This design was run with a modified .lib file in place of the original IHP SG13G2 PDK's. Gate delays, capacitances and power were changed (see the excerpt below), so these are not the results of the original IHP SG13G2. The PDK's .lef, .gds and wire RC files are unchanged.

## src/rtl/pipe_hazard_scoreboard.sv

```systemverilog
// Hazard scoreboard for an in-order pipeline: tracks in-flight destination writes past ID,
// raises a same-cycle load-use stall and registers forwarding selects for the EX stage.
module pipe_hazard_scoreboard #(
    parameter int STAGES      = 4,
    parameter int REG_BITS    = 5,
    parameter int LOAD_READY  = 1,
    parameter int FLUSH_DEPTH = 1
) (
    input  logic                      Clk,
    input  logic                      Rst,
    input  logic                      IssueValid,
    input  logic [REG_BITS-1:0]       IssueRs,
    input  logic [REG_BITS-1:0]       IssueRt,
    input  logic                      IssueUsesRs,
    input  logic                      IssueUsesRt,
    input  logic [REG_BITS-1:0]       IssueDest,
    input  logic                      IssueWrites,
    input  logic                      IssueIsLoad,
    input  logic                      Flush,
    output logic                      Stall,
    output logic [$clog2(STAGES)-1:0] FwdSelRs,
    output logic [$clog2(STAGES)-1:0] FwdSelRt,
    output logic [31:0]               StallCount,
    output logic [31:0]               FlushCount
);

    localparam int SEL_W = $clog2(STAGES);

    logic [STAGES-1:0]               valid_q, valid_d;
    logic [STAGES-1:0]               writes_q, writes_d;
    logic [STAGES-1:0]               load_q, load_d;
    logic [STAGES-1:0][REG_BITS-1:0] dest_q, dest_d;
    logic [SEL_W-1:0]                fwd_rs_q, fwd_rs_d;
    logic [SEL_W-1:0]                fwd_rt_q, fwd_rt_d;
    logic [31:0]                     stall_cnt_q, stall_cnt_d;
    logic [31:0]                     flush_cnt_q, flush_cnt_d;

    logic             rs_hit, rt_hit;
    logic [SEL_W-1:0] rs_idx, rt_idx;
    logic             rs_load_haz, rt_load_haz;
    logic             stall_c, issue_c;

    // Scan oldest to youngest so the youngest matching entry is the one left standing.
    always_comb begin
        rs_hit = 1'b0;
        rs_idx = '0;
        rt_hit = 1'b0;
        rt_idx = '0;
        for (int k = STAGES - 1; k >= 0; k--) begin
            if (IssueUsesRs && (IssueRs != '0) && valid_q[k] && writes_q[k] && (dest_q[k] == IssueRs)) begin
                rs_hit = 1'b1;
                rs_idx = SEL_W'(k);
            end
            if (IssueUsesRt && (IssueRt != '0) && valid_q[k] && writes_q[k] && (dest_q[k] == IssueRt)) begin
                rt_hit = 1'b1;
                rt_idx = SEL_W'(k);
            end
        end
    end

    always_comb begin
        rs_load_haz = rs_hit && load_q[rs_idx] && (int'(rs_idx) < LOAD_READY);
        rt_load_haz = rt_hit && load_q[rt_idx] && (int'(rt_idx) < LOAD_READY);
        stall_c     = IssueValid && !Flush && (rs_load_haz || rt_load_haz);
        issue_c     = IssueValid && !stall_c && !Flush;
    end

    always_comb begin
        fwd_rs_d = '0;
        fwd_rt_d = '0;
        if (issue_c && rs_hit && (int'(rs_idx) + 1 < STAGES)) fwd_rs_d = SEL_W'(int'(rs_idx) + 1);
        if (issue_c && rt_hit && (int'(rt_idx) + 1 < STAGES)) fwd_rt_d = SEL_W'(int'(rt_idx) + 1);
    end

    // Flush kills the youngest pre-shift entries as they move down one slot.
    always_comb begin
        valid_d[0]  = issue_c;
        writes_d[0] = IssueWrites;
        load_d[0]   = IssueIsLoad;
        dest_d[0]   = IssueDest;
        for (int k = 1; k < STAGES; k++) begin
            valid_d[k]  = valid_q[k-1] && !(Flush && (k - 1 < FLUSH_DEPTH));
            writes_d[k] = writes_q[k-1];
            load_d[k]   = load_q[k-1];
            dest_d[k]   = dest_q[k-1];
        end
    end

    always_comb begin
        stall_cnt_d = stall_cnt_q;
        flush_cnt_d = flush_cnt_q;
        if (stall_c && (stall_cnt_q != 32'hFFFF_FFFF)) stall_cnt_d = stall_cnt_q + 32'd1;
        if (Flush && (flush_cnt_q != 32'hFFFF_FFFF)) flush_cnt_d = flush_cnt_q + 32'd1;
    end

    always_ff @(posedge Clk) begin
        if (Rst) begin
            valid_q     <= '0;
            writes_q    <= '0;
            load_q      <= '0;
            dest_q      <= '0;
            fwd_rs_q    <= '0;
            fwd_rt_q    <= '0;
            stall_cnt_q <= '0;
            flush_cnt_q <= '0;
        end else begin
            valid_q     <= valid_d;
            writes_q    <= writes_d;
            load_q      <= load_d;
            dest_q      <= dest_d;
            fwd_rs_q    <= fwd_rs_d;
            fwd_rt_q    <= fwd_rt_d;
            stall_cnt_q <= stall_cnt_d;
            flush_cnt_q <= flush_cnt_d;
        end
    end

    assign Stall      = stall_c;
    assign FwdSelRs   = fwd_rs_q;
    assign FwdSelRt   = fwd_rt_q;
    assign StallCount = stall_cnt_q;
    assign FlushCount = flush_cnt_q;

endmodule
```

## config.mk

```make
export PLATFORM = ihp-sg13g2
export DESIGN_NAME = pipe_hazard_scoreboard
export DESIGN_NICKNAME = d
export VERILOG_FILES = /design/src/rtl/pipe_hazard_scoreboard.sv
export SDC_FILE = /design/constraint.sdc
export NUM_CORES = 1
export LEC_CHECK = 0
export BUFFER_PORTS_ARGS = -buffer_cell sg13g2_buf_2
export CORE_ASPECT_RATIO = 0.75
export CORE_MARGIN = 24
export CORE_UTILIZATION = 37
export CTS_BUF_LIST = sg13g2_buf_8
export DETAILED_ROUTE_END_ITERATION = 16
export LIB_FILES = /design/modified/sg13g2_stdcell_typ_1p20V_25C.lib
export PLACE_DENSITY_LB_ADDON = 0.25
export SLEW_MARGIN = 25
export SYNTH_ARGS = -nofsm -noshare
export SYNTH_HDL_FRONTEND = slang
export SYNTH_SLANG_ARGS = --single-unit
```

## constraint.sdc

```tcl
create_clock -name Clk -period 6.3 [get_ports Clk]
set_clock_uncertainty 0.2 [all_clocks]
set_input_delay 0.945 -clock Clk [delete_from_list [all_inputs] [get_ports Clk]]
set_output_delay 0.945 -clock Clk [all_outputs]
set_load 0.005 [all_outputs]
```

## ihp-sg13g2_excerpts/config.mk

```make
# From ihp-sg13g2/config.mk (excerpt)
# A value set with ?= is a default, which the design's own settings replace.
export DONT_USE_CELLS += \
sg13g2_lgcp_1 \
sg13g2_sighold \
sg13g2_slgcp_1 \
sg13g2_dfrbp_2
export MIN_ROUTING_LAYER    ?= Metal2
export MAX_ROUTING_LAYER    ?= Metal5
```

## ihp-sg13g2_excerpts/tech.lef

```lef
# From ihp-sg13g2/lef/sg13g2_tech.lef (excerpt)
LAYER Metal1
  TYPE ROUTING ;
  DIRECTION HORIZONTAL ;
  PITCH 0.42 ;
  WIDTH 0.16 ;
END Metal1
LAYER Metal2
  TYPE ROUTING ;
  DIRECTION VERTICAL ;
  PITCH 0.48 ;
  WIDTH 0.20 ;
END Metal2
LAYER Metal3
  TYPE ROUTING ;
  DIRECTION HORIZONTAL ;
  PITCH 0.42 ;
  WIDTH 0.20 ;
END Metal3
LAYER Metal4
  TYPE ROUTING ;
  DIRECTION VERTICAL ;
  PITCH 0.48 ;
  WIDTH 0.20 ;
END Metal4
LAYER Metal5
  TYPE ROUTING ;
  DIRECTION HORIZONTAL ;
  PITCH 0.42 ;
  WIDTH 0.20 ;
END Metal5
# From ihp-sg13g2/lef/sg13g2_stdcell.lef (excerpt)
SITE CoreSite
  CLASS CORE ;
  SIZE 0.48 BY 3.78 ;
END CoreSite
```

## ihp-sg13g2_excerpts/setRC.tcl

```tcl
# From ihp-sg13g2/setRC.tcl (excerpt)
# Resistance in kohm and capacitance in pF, per um of wire. Final timing uses extracted values instead.
set_layer_rc -layer Metal2 -resistance 2.53519E-03 -capacitance 1.69121E-04
set_layer_rc -layer Metal3 -resistance 1.54329E-03 -capacitance 1.82832E-04
set_layer_rc -layer Metal4 -resistance 6.31424E-04 -capacitance 1.66454E-04
set_layer_rc -layer Metal5 -resistance 6.84051E-04 -capacitance 8.57431E-05
set_wire_rc -signal -resistance 2.07259E-03 -capacitance 1.73072E-04
set_wire_rc -clock -resistance 2.48603E-03 -capacitance 1.44812E-04
```

## ihp-sg13g2_excerpts/modified/cells.lib

```liberty
/* modified .lib: these are not the original PDK's values */
/* Excerpt of the modified library that the flow read. It holds, for a selection of cell families,
   the type with the most total area after synthesis (run 1). It also covers part of the worst setup
   path after layout (run 1). Delay tables are given for some arcs of that path, cut to the rows and
   columns near its slews and loads. Of an arc's conditions, only those that set its delay on the
   path are kept. The other tables are samples, cut to their first index points. Everything else is
   left out. */
/* /design/modified/sg13g2_stdcell_typ_1p20V_25C.lib (modified) */
library (sg13g2_stdcell_typ_1p20V_25C) {
  delay_model : table_lookup;
  capacitive_load_unit (1,pf);
  leakage_power_unit : "1pW";
  time_unit : "1ns";
  voltage_unit : "1V";
  nom_voltage : 1.2;
  power_lut_template (POWER_7x7ds1) {
    variable_1 : input_transition_time;
    variable_2 : total_output_net_capacitance;
  }
  lu_table_template (TIMING_DELAY_7x7ds1) {
    variable_1 : input_net_transition;
    variable_2 : total_output_net_capacitance;
  }
  power_lut_template (passive_POWER_7x1ds1) {
    variable_1 : input_transition_time;
  }
  cell (sg13g2_a21oi_1) {
    area : 9.072;
    cell_leakage_power : 89.2921;
    pin (Y) {
      direction : "output";
      function : "!((A1*A2)+B1)";
      max_capacitance : 0.3;
    }
    pin (A1) {
      direction : "input";
      capacitance : 0.00256183;
    }
    pin (A2) {
      direction : "input";
      capacitance : 0.00259207;
    }
    pin (B1) {
      direction : "input";
      capacitance : 0.00244655;
    }
  }
  cell (sg13g2_a221oi_1) {
    area : 14.5152;
    pin (Y) {
      direction : "output";
      function : "!((A1*A2)+(B1*B2)+C1)";
      max_capacitance : 0.3;
      timing () {
        related_pin : "A2";
        timing_sense : negative_unate;
        timing_type : combinational;
        when : "(A1 * !B1 * !B2 * !C1)";
        cell_fall (TIMING_DELAY_7x7ds1) {
          index_1 ("0.174, 0.3294");
          index_2 ("0.001, 0.0234, 0.039");
          values ( \
            "0.143455, 0.289376, 0.376041", \
            "0.189128, 0.361272, 0.456652" \
          );
        }
      }
    }
    pin (A1) {
      direction : "input";
      capacitance : 0.00252157;
    }
    pin (A2) {
      direction : "input";
      capacitance : 0.0025521;
    }
    pin (B1) {
      direction : "input";
      capacitance : 0.00248585;
    }
    pin (B2) {
      direction : "input";
      capacitance : 0.0025675;
    }
    pin (C1) {
      direction : "input";
      capacitance : 0.00242752;
    }
  }
  cell (sg13g2_a22oi_1) {
    area : 10.8486;
    pin (Y) {
      direction : "output";
      function : "!((A1*A2)+(B1*B2))";
      max_capacitance : 0.3;
      timing () {
        related_pin : "A1";
        timing_sense : negative_unate;
        timing_type : combinational;
        when : "(A2 * B1)";
        cell_rise (TIMING_DELAY_7x7ds1) {
          index_1 ("0.0966, 0.174");
          index_2 ("0.0234, 0.039");
          values ( \
            "0.280136, 0.396058", \
            "0.315621, 0.43258" \
          );
        }
      }
    }
    pin (A1) {
      direction : "input";
      capacitance : 0.00263807;
    }
    pin (A2) {
      direction : "input";
      capacitance : 0.00263134;
    }
    pin (B1) {
      direction : "input";
      capacitance : 0.00258219;
    }
    pin (B2) {
      direction : "input";
      capacitance : 0.00256308;
    }
  }
  cell (sg13g2_and2_1) {
    area : 9.072;
    cell_leakage_power : 74.3094;
    pin (X) {
      direction : "output";
      function : "(A*B)";
      max_capacitance : 0.3;
      timing () {
        related_pin : "A";
        timing_sense : positive_unate;
        timing_type : combinational;
        cell_rise (TIMING_DELAY_7x7ds1) {
          index_1 ("0.0186, 0.0966, 0.174");
          index_2 ("0.001, 0.0234");
          values ( \
            "0.105413, 0.21478", \
            "0.156595, 0.26751", \
            "0.190181, 0.30241" \
          );
        }
      }
    }
    pin (A) {
      direction : "input";
      capacitance : 0.0019832;
    }
    pin (B) {
      direction : "input";
      capacitance : 0.00197817;
    }
  }
  cell (sg13g2_buf_1) {
    area : 7.2576;
    cell_leakage_power : 105.904;
    pin (X) {
      direction : "output";
      function : "A";
      max_capacitance : 0.3;
    }
    pin (A) {
      direction : "input";
      capacitance : 0.00183335;
    }
  }
  cell (sg13g2_buf_2) {
    area : 9.072;
    pin (X) {
      direction : "output";
      function : "A";
      max_capacitance : 0.6;
      timing () {
        related_pin : "A";
        timing_sense : positive_unate;
        timing_type : combinational;
        cell_fall (TIMING_DELAY_7x7ds1) {
          index_1 ("0.0186, 0.0966, 0.174");
          index_2 ("0.001, 0.0468");
          values ( \
            "0.0842458, 0.169144", \
            "0.134314, 0.221006", \
            "0.167231, 0.256552" \
          );
        }
      }
    }
    pin (A) {
      direction : "input";
      capacitance : 0.0021216;
    }
  }
  cell (sg13g2_dfrbpq_1) {
    area : 48.9888;
    cell_leakage_power : 326.73;
    pin (Q) {
      direction : "output";
      function : "IQ";
      max_capacitance : 0.3;
      timing () {
        related_pin : "CLK";
        timing_sense : non_unate;
        timing_type : rising_edge;
        cell_rise (TIMING_DELAY_7x7ds1) {
          index_1 ("0.0186, 0.0966, 0.174");
          index_2 ("0.001, 0.0234, 0.039");
          values ( \
            "0.159438, 0.225987, 0.270169", \
            "0.197761, 0.264896, 0.309197", \
            "0.223943, 0.290955, 0.335244" \
          );
        }
      }
    }
    pin (CLK) {
      direction : "input";
      capacitance : 0.0026312;
      internal_power () {
        rise_power (passive_POWER_7x1ds1) {
          index_1 ("0.0186, 0.0966");
          values ( \
            "0.00629668, 0.00607648" \
          );
        }
      }
    }
    pin (D) {
      direction : "input";
      capacitance : 0.00134864;
    }
    pin (RESET_B) {
      direction : "input";
      capacitance : 0.00483233;
    }
    ff (IQ,IQN) {
      clear : "RESET_B'";
      clocked_on : "CLK";
      next_state : "D";
    }
  }
  cell (sg13g2_inv_1) {
    area : 5.4432;
    cell_leakage_power : 36.5419;
    pin (Y) {
      direction : "output";
      function : "!(A)";
      max_capacitance : 0.3;
      timing () {
        related_pin : "A";
        timing_sense : negative_unate;
        timing_type : combinational;
        cell_fall (TIMING_DELAY_7x7ds1) {
          index_1 ("0.0186, 0.0966, 0.174");
          index_2 ("0.001, 0.0234");
          values ( \
            "0.0373815, 0.135639", \
            "0.0746063, 0.221558", \
            "0.0947648, 0.285563" \
          );
        }
      }
    }
    pin (A) {
      direction : "input";
      capacitance : 0.00275275;
    }
  }
  cell (sg13g2_mux2_1) {
    area : 18.144;
    cell_leakage_power : 155.194;
    pin (X) {
      direction : "output";
      function : "(!S*A0)+(S*A1)";
      max_capacitance : 0.3;
      timing () {
        related_pin : "A0";
        timing_sense : positive_unate;
        timing_type : combinational;
        cell_rise (TIMING_DELAY_7x7ds1) {
          index_1 ("0.0186, 0.0966");
          index_2 ("0.001, 0.0234, 0.039");
          values ( \
            "0.134529, 0.254782, 0.330369", \
            "0.195002, 0.315822, 0.391573" \
          );
        }
      }
    }
    pin (A0) {
      direction : "input";
      capacitance : 0.00186297;
    }
    pin (A1) {
      direction : "input";
      capacitance : 0.00193269;
    }
    pin (S) {
      direction : "input";
      capacitance : 0.00338371;
    }
  }
  cell (sg13g2_nand3_1) {
    area : 9.072;
    cell_leakage_power : 61.9012;
    pin (Y) {
      direction : "output";
      function : "!(A*B*C)";
      max_capacitance : 0.3;
      timing () {
        related_pin : "A";
        timing_sense : negative_unate;
        timing_type : combinational;
        cell_rise (TIMING_DELAY_7x7ds1) {
          index_1 ("0.0186, 0.0966");
          index_2 ("0.001, 0.0234, 0.039");
          values ( \
            "0.0361222, 0.126036, 0.187003", \
            "0.0695048, 0.186639, 0.249566" \
          );
        }
      }
    }
    pin (A) {
      direction : "input";
      capacitance : 0.00279338;
    }
    pin (B) {
      direction : "input";
      capacitance : 0.00291921;
    }
    pin (C) {
      direction : "input";
      capacitance : 0.00288979;
    }
  }
  cell (sg13g2_nor2_1) {
    area : 7.2576;
    cell_leakage_power : 58.8757;
    pin (Y) {
      direction : "output";
      function : "!(A+B)";
      max_capacitance : 0.3;
      internal_power () {
        related_pin : "B";
        rise_power (POWER_7x7ds1) {
          index_1 ("0.0186, 0.0966, 0.174");
          index_2 ("0.001, 0.0234, 0.039");
          values ( \
            "0.00120234, 0.00142722, 0.00142857", \
            "0.00115744, 0.00129088, 0.00131", \
            "0.00124038, 0.00127898, 0.00128923" \
          );
        }
      }
    }
    pin (A) {
      direction : "input";
      capacitance : 0.00297987;
    }
    pin (B) {
      direction : "input";
      capacitance : 0.00286068;
    }
  }
  cell (sg13g2_nor4_1) {
    area : 10.8864;
    pin (Y) {
      direction : "output";
      function : "!(A+B+C+D)";
      max_capacitance : 0.3;
      timing () {
        related_pin : "A";
        timing_sense : negative_unate;
        timing_type : combinational;
        cell_rise (TIMING_DELAY_7x7ds1) {
          index_1 ("0.0186, 0.0966");
          index_2 ("0.001, 0.0234");
          values ( \
            "0.156425, 0.516513", \
            "0.190567, 0.551709" \
          );
        }
      }
    }
    pin (A) {
      direction : "input";
      capacitance : 0.00292701;
    }
    pin (B) {
      direction : "input";
      capacitance : 0.00294294;
    }
    pin (C) {
      direction : "input";
      capacitance : 0.00291288;
    }
    pin (D) {
      direction : "input";
      capacitance : 0.00277594;
    }
  }
  cell (sg13g2_o21ai_1) {
    area : 9.072;
    cell_leakage_power : 82.316;
    pin (Y) {
      direction : "output";
      function : "!((A1+A2)*B1)";
      max_capacitance : 0.3;
      timing () {
        related_pin : "A1";
        timing_sense : negative_unate;
        timing_type : combinational;
        cell_rise (TIMING_DELAY_7x7ds1) {
          index_1 ("0.0186, 0.0966, 0.174");
          index_2 ("0.001, 0.0234");
          values ( \
            "0.0668415, 0.223627", \
            "0.0953483, 0.256032", \
            "0.113884, 0.283765" \
          );
        }
      }
    }
    pin (A1) {
      direction : "input";
      capacitance : 0.00225894;
    }
    pin (A2) {
      direction : "input";
      capacitance : 0.0022382;
    }
    pin (B1) {
      direction : "input";
      capacitance : 0.00215045;
    }
  }
  cell (sg13g2_or2_1) {
    area : 9.072;
    pin (X) {
      direction : "output";
      function : "(A+B)";
      max_capacitance : 0.3;
      timing () {
        related_pin : "B";
        timing_sense : positive_unate;
        timing_type : combinational;
        cell_rise (TIMING_DELAY_7x7ds1) {
          index_1 ("0.3294, 0.6408, 1.263");
          index_2 ("0.001, 0.0234, 0.039");
          values ( \
            "0.186894, 0.282958, 0.341568", \
            "0.241862, 0.348526, 0.40666", \
            "0.310959, 0.436427, 0.494597" \
          );
        }
      }
    }
    pin (A) {
      direction : "input";
      capacitance : 0.00212313;
    }
    pin (B) {
      direction : "input";
      capacitance : 0.00197552;
    }
  }
  cell (sg13g2_or3_1) {
    area : 12.7008;
    cell_leakage_power : 75.5923;
    pin (X) {
      direction : "output";
      function : "(A+B+C)";
      max_capacitance : 0.3;
    }
    pin (A) {
      direction : "input";
      capacitance : 0.00223104;
    }
    pin (B) {
      direction : "input";
      capacitance : 0.00217376;
    }
    pin (C) {
      direction : "input";
      capacitance : 0.00206665;
    }
  }
  cell (sg13g2_tiehi) {
    area : 7.2576;
    cell_leakage_power : 62.1307;
    pin (L_HI) {
      direction : "output";
      function : "1";
    }
  }
  cell (sg13g2_xnor2_1) {
    area : 14.5152;
    cell_leakage_power : 183.081;
    pin (Y) {
      direction : "output";
      function : "!(A^B)";
      max_capacitance : 0.3;
      timing () {
        related_pin : "A";
        timing_sense : non_unate;
        timing_type : combinational;
        cell_rise (TIMING_DELAY_7x7ds1) {
          index_1 ("0.0186, 0.0966, 0.174");
          index_2 ("0.001, 0.0234, 0.039");
          values ( \
            "0.0908415, 0.311313, 0.461499", \
            "0.136836, 0.365034, 0.515828", \
            "0.165409, 0.411433, 0.56353" \
          );
        }
      }
      internal_power () {
        related_pin : "B";
        rise_power (POWER_7x7ds1) {
          index_1 ("0.0186, 0.0966");
          index_2 ("0.001, 0.0234");
          values ( \
            "0.00604554, 0.00602042", \
            "0.00578928, 0.00590909" \
          );
        }
      }
    }
    pin (A) {
      direction : "input";
      capacitance : 0.00427256;
    }
    pin (B) {
      direction : "input";
      capacitance : 0.00386712;
    }
  }
}
```

The following results are with the modified .lib, not the original.
Word-level counts from Yosys, hierarchy flattened
Index checks and enable logic that the tools add are counted.
W data, S select, Z words.
{"block": "word_totals", "regBits": 100, "output_inout_bits": 69, "inputBits": 23, "elab_cells": 101}
{"block": "classes", "addsub": 4, "n_reduce_logical": 48, "n_bitwise": 2, "muxes": 20, "eq_ne": 10, "order_cmp": 6}
{"op": "$add A32 B1 Y32 const B", "count": 2}
{"op": "$lt A32 B4 Y1 const B", "count": 2}
{"op": "$ne A32 B32 Y1 const B", "count": 2}
{"op": "$logic_and A1 B1 Y1", "count": 41}
{"op": "$eq A5 B5 Y1", "count": 8}
{"op": "$mux W2", "count": 8}
{"op": "$mux W1", "count": 10}
{"op": "$reduce_bool A5 Y1", "count": 2}
{"op": "$add A2 B1 Y3 const B", "count": 2}
{"op": "$lt A2 B3 Y1 const B", "count": 2}
{"op": "$bmux W1 S2", "count": 2}
{"op": "$lt A2 B1 Y1 const B", "count": 2}
{"op": "$reduce_or A2 Y1", "count": 2}
{"op": "$logic_not A1 Y1", "count": 2}
{"op": "$not A1 Y1", "count": 2}
{"op": "$logic_or A1 B1 Y1", "count": 1}

Longest topological paths before layout
Gate-level depths: netlist (run 1).
{"block": "depth", "word_depth": 22, "ltp_mapped": 10, "ltp_nobuf": 7}

Worst setup path after synthesis (run 1)
No wires, ideal clock.
{"block": "synth_path", "kind": "input to output", "startpoint": "in IssueRs[4]", "endpoint": "out Stall", "arrival_ps": 2156, "required_ps": 5155, "path_slack_ps": 2999, "path_stages": 8, "path_buffers": 3, "cell_sequence": "buf_1 > nor4_1 > a221oi_1 > a22oi_1 > buf_8 > or2_1 > buf_1 > inv_1"}
{"block": "synth_between", "elab_chain_len": 15, "elab_cells_between_ends": 33, "classes_between": "1 x order compare; 4 x eq/ne; 10 x mux; 18 x reduce/logical"}
{"item": "from (decl)", "line_no": "12", "text": "input logic [REG_BITS-1:0] IssueRs,"}
{"item": "$reduce_bool A5 Y1", "line_no": "50", "text": "if (IssueUsesRs && (IssueRs != '0) && valid_q[k] && writes_q[k] && (dest_q[k] == IssueRs)) begin"}
{"item": "$logic_and A1 B1 Y1 (4 in a row)", "line_no": "50"}
{"item": "$mux W2 (4 in a row)", "line_no": "50"}
{"item": "$bmux W1 S2", "line_no": "62", "text": "rs_load_haz = rs_hit && load_q[rs_idx] && (int'(rs_idx) < LOAD_READY);"}
{"item": "$mux W1 (implied by the code)", "line_no": "62"}
{"item": "$logic_and A1 B1 Y1", "line_no": "62"}
{"item": "$logic_and A1 B1 Y1 *", "line_no": "62"}
{"item": "$logic_or A1 B1 Y1 *", "line_no": "64", "text": "stall_c = IssueValid && !Flush && (rs_load_haz || rt_load_haz);"}
{"item": "$logic_and A1 B1 Y1 *", "line_no": "64"}
{"item": "to (decl)", "line_no": "20", "text": "output logic Stall,"}
Every way passes the cells marked *; elsewhere a longest branch is shown, timed or not. The select of a mux whose other input is x is not followed.

Worst setup path after layout (run 1)
{"block": "layout_path", "startpoint": "in IssueRs[2]", "endpoint": "out Stall"}
The elaborated chain is that of the path after synthesis.

Cells and area after synthesis (run 1), for the excerpt's cell types
{"cell": "dfrbpq_1", "count": 90, "total_area_um2": 4409.0}
{"cell": "xnor2_1", "count": 38, "total_area_um2": 551.6}
{"cell": "nor2_1", "count": 55, "total_area_um2": 399.2}
{"cell": "nand3_1", "count": 33, "total_area_um2": 299.4}
{"cell": "mux2_1", "count": 14, "total_area_um2": 254.0}
{"cell": "a21oi_1", "count": 22, "total_area_um2": 199.6}
{"cell": "buf_1", "count": 25, "total_area_um2": 181.4}
{"cell": "nor4_1", "count": 16, "total_area_um2": 174.2}
{"cell": "inv_1", "count": 30, "total_area_um2": 163.3}
{"cell": "and2_1", "count": 13, "total_area_um2": 117.9}
{"cell": "o21ai_1", "count": 7, "total_area_um2": 63.5}
{"cell": "or3_1", "count": 5, "total_area_um2": 63.5}
{"cell": "a221oi_1", "count": 3, "total_area_um2": 43.5}
{"cell": "or2_1", "count": 3, "total_area_um2": 27.2}
{"cell": "buf_2", "count": 2, "total_area_um2": 18.1}
{"cell": "a22oi_1", "count": 1, "total_area_um2": 10.8}
{"cell": "tiehi", "count": 1, "total_area_um2": 7.3}
{"cell": "other types (16)", "count": 166, "total_area_um2": 1861.6}
{"cell": "total", "count": 524, "total_area_um2": 8845.2}

Worst setup path after layout (run 1), arc by arc
Extracted parasitics: loads include the wires, and delays are computed at the effective capacitance, not at the whole load.
{"block": "layout_path_start", "kind": "input to output", "port_arrival_ns": 0.9450}
{"cell": "buf_2", "arc": "A to X", "edge_in_out": "fall to fall", "input_wire_delay_ns": 0.0000, "input_transition_ns": 0.0001, "output_load_pF": 0.0228, "arc_delay_ns": 0.1124}
{"cell": "nor4_1", "arc": "A to Y", "edge_in_out": "fall to rise", "input_wire_delay_ns": 0.0002, "input_transition_ns": 0.0637, "output_load_pF": 0.0110, "arc_delay_ns": 0.3372}
{"cell": "a221oi_1", "arc": "A2 to Y", "edge_in_out": "rise to fall", "input_wire_delay_ns": 0.0002, "input_transition_ns": 0.3191, "output_load_pF": 0.0090, "arc_delay_ns": 0.2467}
{"cell": "a22oi_1", "arc": "A1 to Y", "edge_in_out": "fall to rise", "input_wire_delay_ns": 0.0001, "input_transition_ns": 0.1690, "output_load_pF": 0.0358, "arc_delay_ns": 0.4053}
{"cell": "or2_1", "arc": "B to X", "edge_in_out": "rise to rise", "input_wire_delay_ns": 0.0012, "input_transition_ns": 0.4183, "output_load_pF": 0.0264, "arc_delay_ns": 0.3128}
{"cell": "inv_1", "arc": "A to Y", "edge_in_out": "rise to fall", "input_wire_delay_ns": 0.0005, "input_transition_ns": 0.1574, "output_load_pF": 0.0056, "arc_delay_ns": 0.1278}
{"cell": "buf_2", "arc": "A to X", "edge_in_out": "fall to fall", "input_wire_delay_ns": 0.0000, "input_transition_ns": 0.0906, "output_load_pF": 0.0088, "arc_delay_ns": 0.1452}
{"block": "layout_capture", "arrival_ns": 2.6346, "required_ns": 5.1550, "path_slack_ns": 2.5204}

The following results are with the modified .lib, not the original.
==> impl_metrics.tcl, run 1 <==
set metrics [dict create \
    crit_fanout 7 \
    gr-total-overflow 0 \
    yosysWarningCount 1 \
    critPathMostFrequentCell "buf_2" \
    maxCapViolCount 0 \
    cts.clk_slew.worst_paths_ns 0.04 \
    drv_slew 0 \
    ys_seq_elements 90 \
    drive_gt1_frac 0.161 \
    yosysSeqAreaShare 0.498 \
    tns_ns 0 \
    place_congestion 0.535 \
    grt_pass1_wl_um 27500 \
    final_common_cell "buf_2" \
    fin_util 0.461 \
    ff_latch_area_um2 4410 \
    worst_slew_pin_slew_ns 0.621 \
    syn_inst 524 \
    cts_tree "done" \
    outcome "complete, but fails checks" \
    setup_viol 0 \
    clk_latency_ns 0.31 \
    cp_cell_sequence "buf_2, nor4_1, a221oi_1, a22oi_1, or2_1, inv_1, buf_2" \
    max_clock_freq_mhz 265 \
    initial_core_util 0.386 \
    taps 0 \
    grt_max_degree 17 \
    die_width_um 227 \
    ir_worst_vdd_v 0.000743 \
    multi_input_area_um2 3920 \
    die_h_um 182 \
    cts-resized-gates 0 \
    slew_headroom 0.752 \
    antenna_found_initial 0 \
    ys_types 33 \
    clkSinkCount 90 \
    first_global_vias 4041 \
    n_fill_cell 1391 \
    end_kind "primary output" \
    critPathRequiredTime_ns 5.15 \
    hpwl_um 14100 \
    avgViaCountPerCell 5.41 \
    period_share 0.600 \
    antenna_left 0 \
    clockBufferDepth 2 \
    critical_path_class "input port to primary output" \
    slowest_stage "a22oi_1" \
    rsz0062_at_grt "no" \
    root_buffer "buf_8" \
    wire_per_inst_um 24.5 \
    synth_top_cell_area_share 0.498 \
    hold_viol_final 0 \
    ios 92 \
    synth_ff_type "dfrbpq_1" \
    row_count 34 \
    drt_first_pass_iters 4 \
    power_density_nw_per_um2 71.0 \
    holdBufCountCts 0 \
    io_buffers 91 \
    ys_top_cells_by_area "dfrbpq_1 50%, xnor2_1 6.2%, nor2_1 4.5%" \
    syn2layout_area_growth_pct 19.3 \
    syn_area_per_cell_um2 16.9 \
    worstSetupStartpointType "input port" \
    vias 3862 \
    cts_made_buffers 17 \
    worst_ep_arrival_time_ns 2.63 \
    num_antenna_cells 0 \
    synth_top_cell_by_area "dfrbpq_1" \
    cp_slowest_stage_delay_ns 0.41 \
    core_um2 22900 \
    final_cell_mix "91 x buf_2, 90 x dfrbpq_1, 90 x tiehi, 55 x nor2_1" \
    violations "max-fanout violations" \
    drv_fanout 1 \
    drt-total-wl_um 17500 \
    drc 0 \
    hp-class "register to register" \
    leakage_uw 0.831 \
    fin_crit_ns 3.78 \
    drt_iter0_drc 248 \
    syn_area_um2 8850 \
    nets 733 \
    grt.total_usage 0.0581 \
    die_area_um2 41200 \
    cts_setup_buffers 0 \
    cts_htree_levels 4 \
]
-- cell type report --
class                   count  area share
multi-input cells         369       0.371
tie cells                  90      0.0619
clock buffers              17      0.0380
repair buffers            112      0.0926
flip-flops and latches     90       0.418
inverters                  30      0.0155
clock inverters             6     0.00309
-- flip-flops by register name, summed over array words and instances, names as in the netlist --
register / flops
FwdSelRt: 2
FwdSelRs: 2
load_q: 1
FlushCount: 32
StallCount: 32
dest_d: 15
valid_q: 3
writes_q: 3
-- critical path, delay by kind of cell --
kind | cells | cell delay [ns]
AO/OA/AOI/OAI | 2 | 0.66
buffers and inverters | 3 | 0.39
AND/OR/NAND/NOR | 2 | 0.65
-- routing by layer --
metal,global-route usage,routed length (um),up-vias,share of wire
Metal1,-,-,2126,-
Metal2,0.136,9130,1687,0.52
Metal3,0.100,8180,49,0.47
Metal4,0,174,0,0.0099
Metal5,0,0,-,0
-- stage by stage --
| step | instance area, um2 | worst slack [ns] | power (uW) | hold WS [ns] | instances |
|---|---|---|---|---|---|
| global placement | 10100 | 2.56 | 485 | 0.0888 | 691 |
| floorplan | 9490 | 3.00 | 474 | 0.0845 | 613 |
| CTS | 10600 | 2.51 | 760 | 0.102 | 714 |
| global route | 10600 | 2.34 | 791 | 0.121 | 714 |
| finish | 10600 | 2.52 | 750 | 0.101 | 714 |
| detailed placement | 10100 | 2.51 | 487 | 0.0888 | 691 |
-- path summary, 6_finish.rpt --
check,startpoint,endpoint,slack (ns),depth (start not counted)
setup / recovery,IssueRs[2],Stall,2.52,7
setup reg to reg,StallCount[0]$_SDFFE_PP0P_,StallCount[25]$_SDFFE_PP0P_,3.30,7
hold reg to reg,valid_q[1]$_SDFF_PP0_,valid_q[2]$_SDFF_PP0_,0.10,1
hold / removal,valid_q[1]$_SDFF_PP0_,valid_q[2]$_SDFF_PP0_,0.10,1
-- kinds of logic after synthesis --
logic type	share of synthesized area
simple gates	0.269
flops	0.498
buf+inv	0.0576
xor+xnor	0.0935
compound gates	0.0517
mux	0.0287
other cells	0.000821
-- Yosys cell counts, drive strengths merged, types with 5 or more instances --
cell type	instances
o21ai	7
inv	30
a21oi	22
and4	10
nor3	23
nand3	33
nand4	17
dfrbpq	90
xnor2	38
a21o	11
nor2	55
and2	13
mux2	14
buf	34
nand2	25
nor4	19
or3	5
xor2	19
and3	6
nor2b	38
-- where the power goes --
part	internal, uW	switching (uW)	total, uW
registers	443	4.27	447
logic	10.9	23.5	34.5
clock network	129	138	268
total	583	166	750
Note: power is estimated with default switching activity, not from simulation.
==> inputs of run 2 (changes only) <==
- clock period: 6.3 -> 3.67 ns (I/O delays scaled with it)
The following results are with the modified .lib, not the original.
==> run 2 against run 1 <==
  * The run still ends with max-fanout violations unresolved
  * Sequential power increased by 72%
  * Critical path depth is the same
  * Design area is 0.21% higher
  * Clock power increased by 70%
  * Total power increased by 71%
  * Utilization increased by 0.095 points
  * Combinational power grew 74%
  * Worst setup slack lost 1.8 ns
  * Final cell count up 0.42%
  * Register-to-register slack lost 2.5 ns
==> impl_metrics.tcl, run 2 (synthesis gave the netlist of run 1 again) <==
set metrics [dict create \
    internal_power_uw 1000 \
    drt_first_pass_iters 4 \
    power_frac_comb 0.047 \
    cp_slowest_stage_delay_ns 0.41 \
    place_congestion 0.520 \
    num_antenna_cells 0 \
    cts_tree "done" \
    placed_cell_area_um2 10100 \
    rsz0062_at_grt "no" \
    sequentialPowerShare 0.598 \
    die_width_um 227 \
    holdBufCountCts 0 \
    final_cell_mix "91 x buf_2, 90 x dfrbpq_1, 90 x tiehi, 55 x nor2_1" \
    setup_slack_ns 0.693 \
    cts.clk_slew.worst_paths_ns 0.04 \
    ios 92 \
    power_density_nw_per_um2 121 \
    critical_path_class "input port to primary output" \
    antenna_found_initial 0 \
    outcome "complete, but fails checks" \
    tns_ns 0 \
    path_delay_family "simple AND/OR/NAND/NOR gates" \
    drv_slew 0 \
    violations "max-fanout violations" \
    io_buffers 91 \
    fin_area_um2 10600 \
    ff_latch_area_um2 4410 \
    multi_input_area_um2 3920 \
    cts-resized-gates 0 \
    drc 0 \
    cts_htree_levels 4 \
    nets 736 \
    hold-path-cell-count 1 \
    clkSinkCount 90 \
    taps 0 \
    cp_cell_sequence "buf_2, xor2_1, nor4_1, a22oi_1, or2_1, inv_1, buf_2" \
    clk_latency_ns 0.30 \
    root_buffer "buf_8" \
    vias 3904 \
    antenna_left 0 \
    setup_viol 0 \
    routed-wl-metal4_um 262 \
    timing.rr.start "FlushCount[13]$_SDFFE_PP0P_" \
    place_ws_ns 0.454 \
    fin_crit_ns 2.98 \
    first_global_vias 4204 \
    hold_viol_final 0 \
    initial_core_util 0.386 \
    drt_iter0_drc 203 \
    die_h_um 182 \
    die_area_um2 41200 \
    path_buf_inv 3 \
    p_switching_uw 281 \
    ir_worst_vdd_v 0.00148 \
    grt_max_degree 17 \
    hold_ws_ns 0.109 \
    holdPathEnd "writes_q[2]$_SDFF_PP0_" \
    worstSetupStartpointType "input port" \
    slew_headroom 0.765 \
    crit_fanout 7 \
    max_clock_freq_mhz 336 \
    reg2reg_depth 6 \
    n_fill_cell 1388 \
    core_um2 22900 \
    period_share 0.811 \
    fin_util 0.462 \
    wirelength_metal2_um 8700 \
    critPathRequiredTime_ns 2.92 \
    wire_per_inst_um 23.9 \
    drt-total-wl_um 17100 \
    p_clk_frac 0.355 \
    drive_gt1_frac 0.160 \
    critPathMostFrequentCell "buf_2" \
    hpwl_um 13800 \
    end_kind "primary output" \
    worst_slew_pin_slew_ns 0.590 \
    syn2layout_area_growth_pct 19.6 \
    maxCapViolCount 0 \
    r2r_slack_ns 0.80 \
    p_sw_frac 0.219 \
    cts_setup_buffers 0 \
    slowest_stage "a22oi_1" \
    clockBufferDepth 2 \
    gr-total-overflow 0 \
    avgViaCountPerCell 5.44 \
    reg2reg_to "FlushCount[7]$_SDFFE_PP0P_" \
    cts_made_buffers 17 \
    min-delay-start "writes_q[1]$_SDFF_PP0_" \
    row_count 34 \
    leakage_uw 0.828 \
    hp-class "register to register" \
    grt.total_usage 0.0571 \
    final_common_cell "buf_2" \
    drv_fanout 1 \
    grt_pass1_wl_um 27400 \
    routed-wl-metal3_um 8170 \
    worst_ep_arrival_time_ns 2.23 \
]
[run 2: cell types whose count changed in the layout (fill, tap and decap cells not counted)]
cell and delta:
buf_1 +3
[run 2: worst max-delay path by stage]
stage	startpoint	endpoint	slack, ns	cells past startpoint
2_1_floorplan	IssueRt[4]	StallCount[8]$_SDFFE_PP0P_	1.08	8
3_3_place_gp	IssueRt[3]	StallCount[0]$_SDFFE_PP0P_	0.53	9
3_5_place_dp	IssueRt[3]	StallCount[3]$_SDFFE_PP0P_	0.45	9
4_1_cts	IssueRs[1]	Stall	0.68	7
5_1_grt	IssueRs[2]	Stall	0.48	7
6_report	IssueRs[1]	Stall	0.69	7
[run 2: cell type report]
type,instances,share of cell area
sequential,90,0.417
clock inverter,6,0.00309
multi-input combinational,369,0.370
tie,90,0.0617
clock buffer,17,0.0379
timing repair buffer,115,0.0945
inverter,30,0.0154
[run 2: power by group through the flow]
stage | Clock [uW] | Sequential, uW | Combinational (uW)
finish | 455 | 767 | 59.9
global route | 518 | 767 | 69.8
CTS | 481 | 767 | 59.0
detailed placement | 0 | 778 | 58.4
global placement | 0 | 777 | 56.4
floorplan | 0 | 775 | 39.4
[run 2: routing by layer]
layer	share of wire	up-vias	track usage
Metal3	0.48	54	0.102
Metal2	0.51	1720	0.129
Metal4	0.015	2	0
Metal5	0.00012	-	0
Metal1	-	2128	-
[run 2: per-stage QoR]
step	power (uW)	instances
after CTS	1310	717
after global routing	1350	717
after floorplan	814	613
after global placement	834	694
after detailed placement	836	694
final	1280	717
==> inputs of run 3 (changes only) <==
- ABC_AREA: not set -> 1
- clock period: 3.67 -> 3 ns (I/O delays scaled with it)
The following results are with the modified .lib, not the original.
==> run 3 against run 2 <==
  * The run ends with max-fanout violations, negative setup slack unresolved
  * Routed wire length up 30%
  * Die area down 1.7%
  * Area after synthesis down 2.3%
  * Sequential share of layout area down 7.2 points
  * Flip-flop and latch count unchanged
==> impl_metrics.tcl, run 3 <==
set metrics [dict create \
    crit_fanout 2 \
    gr-total-overflow 0 \
    ios 92 \
    p_clk_frac 0.364 \
    ys_types 29 \
    final_cell_mix "221 x buf_1, 110 x buf_2, 103 x inv_1, 90 x tiehi, 85 x dfrbpq_1" \
    holdBufCountCts 0 \
    worstSetupStartpointType "register" \
    core_um2 22600 \
    ys_top_cells_by_area "dfrbpq_1 51%, nor2_1 6.2%, inv_1 6.0%" \
    die_width_um 224 \
    initial_core_util 0.382 \
    critPathRequiredTime_ns 2.99 \
    sequentialPowerShare 0.580 \
    slowest_stage "dfrbpq_2" \
    grt_max_degree 17 \
    synth_top_cell_by_area "dfrbpq_1" \
    syn_inst 595 \
    hold_ws_ns 0.105 \
    p_switching_uw 376 \
    critical_path_class "register to register" \
    setup_viol 64 \
    clk_latency_ns 0.31 \
    end_kind "register" \
    place_congestion 0.516 \
    violations "max-fanout violations, negative setup slack" \
    syn2layout_area_growth_pct 48.2 \
    holdPathEnd "writes_q[1]$_SDFF_PP0_" \
    r2r_slack_ns -1.31 \
    rsz0062_at_grt "yes" \
    fin_crit_ns 4.31 \
    die_area_um2 40500 \
    internal_power_uw 1240 \
    place_ws_ns -0.573 \
    timing.rr.start "FlushCount[0]$_SDFFE_PP0P_" \
    power_density_nw_per_um2 126 \
    row_count 34 \
    worst_ep_arrival_time_ns 4.30 \
    hp-class "register to register" \
    drc 0 \
    syn_area_per_cell_um2 14.5 \
    power_uw 1610 \
    drt-total-wl_um 22300 \
    p_sw_frac 0.233 \
    nets 1043 \
    hold_viol_final 0 \
    worst_slew_pin_slew_ns 0.334 \
    synth_ff_type "dfrbpq_1" \
    n_fill_cell 1278 \
    ys_seq_elements 90 \
    fin_area_um2 12800 \
    setup_slack_ns -1.31 \
    num_antenna_cells 0 \
    yosysWarningCount 1 \
    slew_headroom 0.867 \
    drive_gt1_frac 0.243 \
    path_buf_inv 24 \
    synth_most_common_cell "inv_1" \
    final_common_cell "buf_1" \
    wire_per_inst_um 21.6 \
    cts_made_buffers 17 \
    drv_fanout 1 \
    antenna_found_initial 0 \
    cts_tree "done" \
    power_frac_comb 0.057 \
    clockBufferDepth 2 \
    vias 5177 \
    ir_worst_vdd_v 0.00347 \
    syn_area_um2 8640 \
    grt_pass1_wl_um 32800 \
    synth_top_cell_area_share 0.510 \
    cp_slowest_stage_delay_ns 0.20 \
    antenna_left 0 \
    yosysSeqAreaShare 0.510 \
    root_buffer "buf_8" \
    maxCapViolCount 0 \
    taps 0 \
    hold-path-cell-count 1 \
    max_clock_freq_mhz 232 \
    drt_iter0_drc 363 \
    drt_first_pass_iters 4 \
    leakage_uw 0.680 \
    die_h_um 180 \
    tns_ns -47.24 \
    outcome "complete, but fails checks" \
    cts.clk_slew.worst_paths_ns 0.05 \
    drv_slew 0 \
    avgViaCountPerCell 5.01 \
    hpwl_um 14900 \
    reg2reg_to "FlushCount[8]$_SDFFE_PP0P_" \
    path_delay_family "buffers and inverters" \
    clkSinkCount 90 \
    min-delay-start "writes_q[0]$_SDFF_PP0_" \
    crit_start "FlushCount[0]$_SDFFE_PP0P_" \
    period_share 1.44 \
    synth_common_cells "95 x inv_1, 90 x dfrbpq_1, 74 x nor2_1" \
    cts_htree_levels 4 \
    reg2reg_depth 35 \
    critPathMostFrequentCell "buf_1" \
    grt.total_usage 0.0693 \
    placed_cell_area_um2 10700 \
    first_global_vias 5120 \
    io_buffers 91 \
]
-- run 3: changes by cell type after synthesis, moves of 19 or more --
cell,before,now
o21ai_1,7,57
nand2_1,24,70
nor2_1,55,74
xnor2_1,38,8
a21oi_1,22,55
nand3_1,33,14
inv_1,30,95
-- run 3: worst register-to-register path: cells and delay by family, from the launching register on --
kind,cells,stage delay [ns]
AO/OA/AOI/OAI,1,0.06
AND/OR/NAND/NOR,10,0.99
flip-flops,1,0.20
buffers and inverters,24,2.74
-- run 3: cell families after synthesis --
| kind of cell | Yosys count | synth area share |
|---|---|---|
| other | 1 | 0.000840 |
| XOR/XNOR | 23 | 0.0386 |
| AND/OR/NAND/NOR | 245 | 0.241 |
| flip-flops | 90 | 0.510 |
| buffers and inverters | 122 | 0.0886 |
| AO/OA/AOI/OAI | 114 | 0.121 |
-- run 3: final cells by class --
class	instances	area, um2	area share
clock buffer	17	401	0.0313
inverter	99	584	0.0456
clock inverter	15	81.6	0.00637
timing repair buffer	340	2820	0.220
sequential	90	4420	0.345
tie	90	653	0.0510
multi-input combinational	382	3860	0.301
-- run 3: how the worst max path moves through the flow --
stage,cells past startpoint,slack [ns],end
after CTS,22,-0.43,FlushCount[10]$_SDFFE_PP0P_
after global routing,35,-1.56,FlushCount[8]$_SDFFE_PP0P_
after detailed placement,21,-0.57,FlushCount[3]$_SDFFE_PP0P_
after global placement,21,-0.46,FlushCount[7]$_SDFFE_PP0P_
after floorplan,15,-0.37,StallCount[17]$_SDFFE_PP0P_
final,35,-1.31,FlushCount[8]$_SDFFE_PP0P_
-- run 3: metal layers --
layer | vias to the layer above | wire, um | global-route usage
Metal5 | - | 0 | 0
Metal4 | 0 | 1430 | 0.00128
Metal3 | 178 | 9250 | 0.109
Metal2 | 2268 | 11600 | 0.174
Metal1 | 2731 | - | -
-- run 3: power by group through the flow --
stage               logic [uW]  clock network (uW)  registers, uW
floorplan                 54.2                   0            947
global placement          78.0                   0            948
detailed placement        79.5                   0            948
CTS                       83.5                 606            935
global route               105                 659            935
finish                    91.2                 587            935
-- run 3: timing repair --
item | 4_1_cts | 5_1_grt
endpoints found under the setup margin | 64 | 65
endpoints found under the hold margin | 0 | 0
cloned | 0 | 0
pin swaps | 25 | 28
setup buffers | 131 | 53
gates resized for setup | 44 | 60
-- run 3: through the flow --
stage	cells	utilization
2_1_floorplan	684	-
3_3_place_gp	841	0.471
3_5_place_dp	841	0.471
4_1_cts	1000	0.544
5_1_grt	1033	0.566
6_report	1033	0.566
